**config.mk**
```make
export PLATFORM = asap7
export DESIGN_NAME = sram_access_sequencer
export DESIGN_NICKNAME = d
export VERILOG_FILES = /design/src/rtl/sram_access_sequencer.sv
export SDC_FILE = /design/constraint.sdc
export NUM_CORES = 1
export LEC_CHECK = 0
export BUFFER_PORTS_ARGS = -buffer_cell BUFx2_ASAP7_75t_R
export CAP_MARGIN = 20
export CORE_ASPECT_RATIO = 0.9
export CORE_MARGIN = 1
export CORE_UTILIZATION = 45
export CORNER = BC
export DETAILED_ROUTE_END_ITERATION = 16
export PLACE_DENSITY = 0.71
export SYNTH_ARGS = -nofsm -noshare
export SYNTH_HDL_FRONTEND = slang
export SYNTH_SLANG_ARGS = --single-unit
```
**constraint.sdc**
```tcl
# times in ps, capacitances in fF
create_clock -name clk -period 200 [get_ports clk]
set_input_delay 20 -clock clk [delete_from_list [all_inputs] [get_ports clk]]
set_output_delay 20 -clock clk [all_outputs]
set_load 5 [all_outputs]
```
**src/rtl/sram_access_sequencer.sv**
```systemverilog
// Precharge / word-line access sequencer for a custom SRAM macro, one access in flight.
// Optional access statistics are built when SRAM_SEQ_STATS_EN is defined.
module sram_access_sequencer #(
  parameter int PRE_CYC = 2,
  parameter int RD_CYC  = 2,
  parameter int WR_CYC  = 2,
  parameter int CNT_W   = 4
) (
  input  logic        clk,
  input  logic        rst_n,
  input  logic        req_valid,
  output logic        req_ready,
  input  logic        req_we,
  input  logic [9:0]  req_word,
  input  logic [1:0]  req_byte,
  input  logic [7:0]  req_wdata,
  output logic        rsp_valid,
  input  logic        rsp_ready,
  output logic [7:0]  rsp_rdata,
  output logic [9:0]  sram_word_sel,
  output logic [1:0]  sram_byte_sel,
  output logic [7:0]  sram_din,
  input  logic [7:0]  sram_dout,
  output logic        sram_pre_b,
  output logic        sram_wl_en,
  output logic        sram_we,
  output logic        sram_re,
`ifdef SRAM_SEQ_STATS_EN
  output logic [15:0] stat_rd_cnt,
  output logic [15:0] stat_wr_cnt,
`endif
  output logic        busy
);

  typedef enum logic [1:0] {IDLE, PRE, ACC, DONE} state_t;

  localparam logic [CNT_W-1:0] PRE_LD = CNT_W'(PRE_CYC - 1);
  localparam logic [CNT_W-1:0] RD_LD  = CNT_W'(RD_CYC - 1);
  localparam logic [CNT_W-1:0] WR_LD  = CNT_W'(WR_CYC - 1);

  state_t           state_q, state_nx;
  logic [CNT_W-1:0] cnt_q, cnt_nx;
  logic             we_q;
  logic [7:0]       wdata_q;
  logic             accept;

  // Combinational from rsp_ready so a DONE cycle can accept back-to-back.
  assign req_ready = (state_q == IDLE) | ((state_q == DONE) & rsp_ready);
  assign accept    = req_valid & req_ready;
  assign busy      = (state_q != IDLE);

  always_comb begin
    state_nx = state_q;
    cnt_nx   = cnt_q;
    case (state_q)
      IDLE: begin
        if (accept) begin
          state_nx = PRE;
          cnt_nx   = PRE_LD;
        end
      end
      PRE: begin
        if (cnt_q == '0) begin
          state_nx = ACC;
          cnt_nx   = we_q ? WR_LD : RD_LD;
        end else begin
          cnt_nx = cnt_q - CNT_W'(1);
        end
      end
      ACC: begin
        if (cnt_q == '0) begin
          state_nx = DONE;
        end else begin
          cnt_nx = cnt_q - CNT_W'(1);
        end
      end
      DONE: begin
        if (rsp_ready) begin
          if (req_valid) begin
            state_nx = PRE;
            cnt_nx   = PRE_LD;
          end else begin
            state_nx = IDLE;
          end
        end
      end
      default: begin
        state_nx = IDLE;
        cnt_nx   = '0;
      end
    endcase
  end

  always_ff @(posedge clk or negedge rst_n) begin
    if (!rst_n) begin
      state_q <= IDLE;
      cnt_q   <= '0;
    end else begin
      state_q <= state_nx;
      cnt_q   <= cnt_nx;
    end
  end

  // Request capture: address and data hold until the next accept.
  always_ff @(posedge clk or negedge rst_n) begin
    if (!rst_n) begin
      we_q          <= 1'b0;
      wdata_q       <= 8'h00;
      sram_word_sel <= 10'h000;
      sram_byte_sel <= 2'b00;
    end else if (accept) begin
      we_q          <= req_we;
      wdata_q       <= req_wdata;
      sram_word_sel <= req_word;
      sram_byte_sel <= req_byte;
    end
  end

  // Macro controls decode the next state so they are glitch-free flops.
  always_ff @(posedge clk or negedge rst_n) begin
    if (!rst_n) begin
      sram_pre_b <= 1'b1;
      sram_wl_en <= 1'b0;
      sram_we    <= 1'b0;
      sram_re    <= 1'b0;
      sram_din   <= 8'h00;
      rsp_valid  <= 1'b0;
    end else begin
      sram_pre_b <= (state_nx != PRE);
      sram_wl_en <= (state_nx == ACC);
      sram_we    <= (state_nx == ACC) & we_q;
      sram_re    <= (state_nx == ACC) & ~we_q;
      sram_din   <= ((state_nx == ACC) & we_q) ? wdata_q : 8'h00;
      rsp_valid  <= (state_nx == DONE);
    end
  end

  // Read data is sampled on the final read-enable cycle and held through DONE.
  always_ff @(posedge clk or negedge rst_n) begin
    if (!rst_n) begin
      rsp_rdata <= 8'h00;
    end else if ((state_q == ACC) && (cnt_q == '0) && !we_q) begin
      rsp_rdata <= sram_dout;
    end
  end

`ifdef SRAM_SEQ_STATS_EN
  function automatic logic [15:0] sat_inc(input logic [15:0] v);
    return (v == 16'hFFFF) ? v : v + 16'd1;
  endfunction

  always_ff @(posedge clk or negedge rst_n) begin
    if (!rst_n) begin
      stat_rd_cnt <= 16'h0000;
      stat_wr_cnt <= 16'h0000;
    end else if (accept) begin
      if (req_we) stat_wr_cnt <= sat_inc(stat_wr_cnt);
      else        stat_rd_cnt <= sat_inc(stat_rd_cnt);
    end
  end
`else
  // No statistics counters in this build.
`endif

endmodule
```
==> PnR_summary.wiki <==
{| class="wikitable"
! Metric !! Value
|-
| Launch instance of the worst register-to-register path || state_q[0]
|-
| Share of synthesized area occupied by flip-flops and latches || 0.591
|-
| Endpoint of the most critical register-to-register path || wdata_q[3]
|-
| Remaining global-route overflow || 0
|-
| Setup crit start || state_q[0]
|-
| Leakage power || 18.9 nW
|-
| Cell area after synthesis || 30.8 µm²
|-
| Horizontal die dimension || 10.7 µm
|-
| Cell area after placement || 39.0 µm²
|-
| CTS tree || built
|-
| Clock Pin Slew Worst Setup and Hold Paths || 33 ps
|-
| Number of diodes added for antenna fixing || 0
|-
| Capture point of the worst path || req_ready
|-
| Core utilization of the finished layout || 0.656
|-
| Max-slew headroom || 0.683
|-
| Largest net degree at the start of global routing || 31
|-
| Total number of clock tree sinks || 48
|-
| CTS-repair resized insts || 0
|-
| # port buffers || 67
|-
| Drt via density || 5.32
|-
| Syn Inst Count || 196
|-
| Synth Flop Type || DFFASRHQNx1_ASAP7_75t_R
|-
| M2 Routed Length || 202 µm
|-
| Depth of the most critical reg-to-reg path || 6
|-
| HP Class || in2async
|-
| Clock insertion delay at the later pin of the skew report || 42 ps
|-
| Worst IR drop on VDD || 9.01 mV
|-
| Number of synthesis warnings || 1
|-
| Fraction of the cycle the final worst path needs || 0.965
|-
| First-pass iteration count of the detailed router || 2
|-
| Top fanout value on the critical path || 5
|-
| Number of top-level pins || 68
|-
| Detail Route Antenna Nets || 0
|-
| Number of CTS-inserted buffers || 5
|-
| Aggregate negative setup slack || 0 ps
|-
| Routed wl M4 || 66 µm
|-
| WL per Instance || 1.37 µm
|-
| Number of unique standard cell types used by synthesis || 29
|-
| Run status || finished, violations left
|-
| Worst Max-Slew Pin Slew || 102 ps
|-
| M3 WL post-DR || 271 µm
|-
| Classification of the worst setup path || reg2out
|-
| Global Route Usage Sum || 0.0690
|-
| Final Setup Violations || 0
|-
| Startpoint Class || register
|-
| Max-cap viol count || 0
|-
| Area growth, synth to finish || 39.9%
|-
| Initial drt markers || 37
|-
| Number of nets at the end of the flow || 395
|-
| Fraction of synthesis flops using an asynchronous set or reset pin || 1.00
|-
| First-pass GRT wire length || 946 µm
|-
| Drt total wl || 572 µm
|-
| Starting Density || 0.469
|-
| Floorplan core area || 65.7 µm²
|-
| Clk Tree Root Cell || BUFx2_ASAP7_75t_R
|-
| Avg Cell Area, Syn || 0.157 µm²
|-
| Count of placed standard cells including taps || 364
|-
| Hold slack || -0.163 ps
|-
| Post-route clock skew || 4.77 ps
|-
| Final Cell Area || 43.1 µm²
|-
| Failing checks || hold timing
|-
| Non-filler cells, final || 419
|-
| Crit path DAT || 173 ps
|-
| Number of global-route vias before repair || 2,152
|-
| Fin. max-slew vios || 0
|-
| Dpl hpwl || 410 µm
|-
| Leading cell type in the layout, fill and taps excluded || BUFx2_ASAP7_75t_R
|-
| Top library cells by usage in the layout, fill and taps aside || 118 x BUFx2_ASAP7_75t_R, 48 x DFFASRHQNx1_ASAP7_75t_R, 48 x TIEHIx1_ASAP7_75t_R, 40 x INVx1_ASAP7_75t_R
|-
| Final weighted congestion of routability-driven global placement || 0.526
|-
| Worst setup slack for register-to-register paths || 10 ps
|-
| Worst EP required || 180 ps
|-
| Setup repair after global routing missed its margin || false
|-
| Critical Path End Type || output pin
|-
| Number of flip-flops and latches in the synthesized netlist || 48
|-
| Total die area || 106 µm²
|-
| Min cycle time layout || 193 ps
|-
| Number of cell rows || 28
|-
| Maximum buffer depth of the clock tree || 2
|-
| Number of design rule violations left after detail routing || 0
|-
| Share of cells above drive strength 1 || 0.452
|-
| Number of H-tree levels || 2
|-
| Highest Clock Rate || 5.18 GHz
|-
| Number of vias in the routed layout || 2,227
|-
| Final number of hold-violating endpoints || 1
|-
| Floorplan die height || 9.85 µm
|-
| Power density of the placed cells || 40,800 mW/mm²
|}
-- repair_timing --
item,in CTS,in global routing
setup buffers,0,1
hold buffers,42,4
hold endpoints to repair,56,4
setup endpoints to repair,0,1
-- through the flow --
stage,setup slack [ps],power (W),hold WS [ps]
after CTS,1.99,0.00176,0.00984
after detailed placement,17.2,0.00156,34.5
after floorplan,25.0,0.00139,-5.79
final,6.98,0.00176,-0.163
after global placement,19.0,0.00155,34.6
after global routing,1.82,0.00182,0.0645
-- routing by layer --
metal,vias to the layer above,GRT usage,share of wire
M1,880,-,-
M2,1165,0.147,0.35
M3,145,0.133,0.47
M4,37,0.0321,0.12
M5,0,0.0274,0.054
M6,0,0,0
M7,-,0,0
-- worst min-delay path by stage --
stage,from,endpoint,slack (ps)
floorplan,rst_n,sram_pre_b,-6
global placement,req_valid,sram_pre_b,35
detailed placement,req_valid,sram_pre_b,35
CTS,req_wdata[6],wdata_q[6],0.01
global route,rst_n,rsp_rdata[2],0.06
finish,rst_n,rsp_rdata[2],-0.2
-- cell type report --
class                   count  area, µm²
fillers                   380       22.6
flip-flops and latches     48       18.2
multi-input cells          98       9.70
repair buffers            120       8.97
tie cells                  48       2.10
inverters                  41       1.81
well taps                  56       1.63
clock buffers               6      0.539
clock inverters             2      0.175
-- synthesized netlist by cell type, drive strengths merged, types with 3 or more instances --
master	n	area, µm²
INV	41	1.81
AO21	28	2.49
NOR2	25	2.19
OA21	5	0.510
OR2	3	0.262
AND3	3	0.379
NAND2	3	0.321
BUF	8	1.06
AND2	16	1.40
DFFASRHQN	48	18.2
-- critical path: stages, from the launching register on --
cell and delay (ps):
DFFASRHQNx1_ASAP7_75t_R 59, INVx2_ASAP7_75t_R 10, AND3x4_ASAP7_75t_R 25, OR2x2_ASAP7_75t_R 17, BUFx2_ASAP7_75t_R 19
-- kinds of logic after synthesis --
logic type	count (synthesis)	share of synthesized area
flip-flops	48	0.591
XOR/XNOR	1	0.00521
other	1	0.00142
AO/OA/AOI/OAI	42	0.141
buffers and inverters	49	0.0932
AND/OR/NAND/NOR	55	0.168
-- flip-flops by register name, indices dropped and copies added, names as in the netlist --
signal and count:
sram_re 1, rsp_rdata 8, sram_wl_en 1, sram_pre_b 1
sram_byte_sel 2, state_q 2, sram_word_sel 10, sram_din 8
wdata_q 8, rsp_valid 1, sram_we 1, cnt_q 4
we_q 1
-- power by group --
part	total, W	internal (W)	switching [W]
Combinational	0.000930	0.000413	0.000517
Clock	0.000184	0.0000644	0.000119
Sequential	0.000644	0.000553	0.0000918
Power figures use the tool's default switching activity.
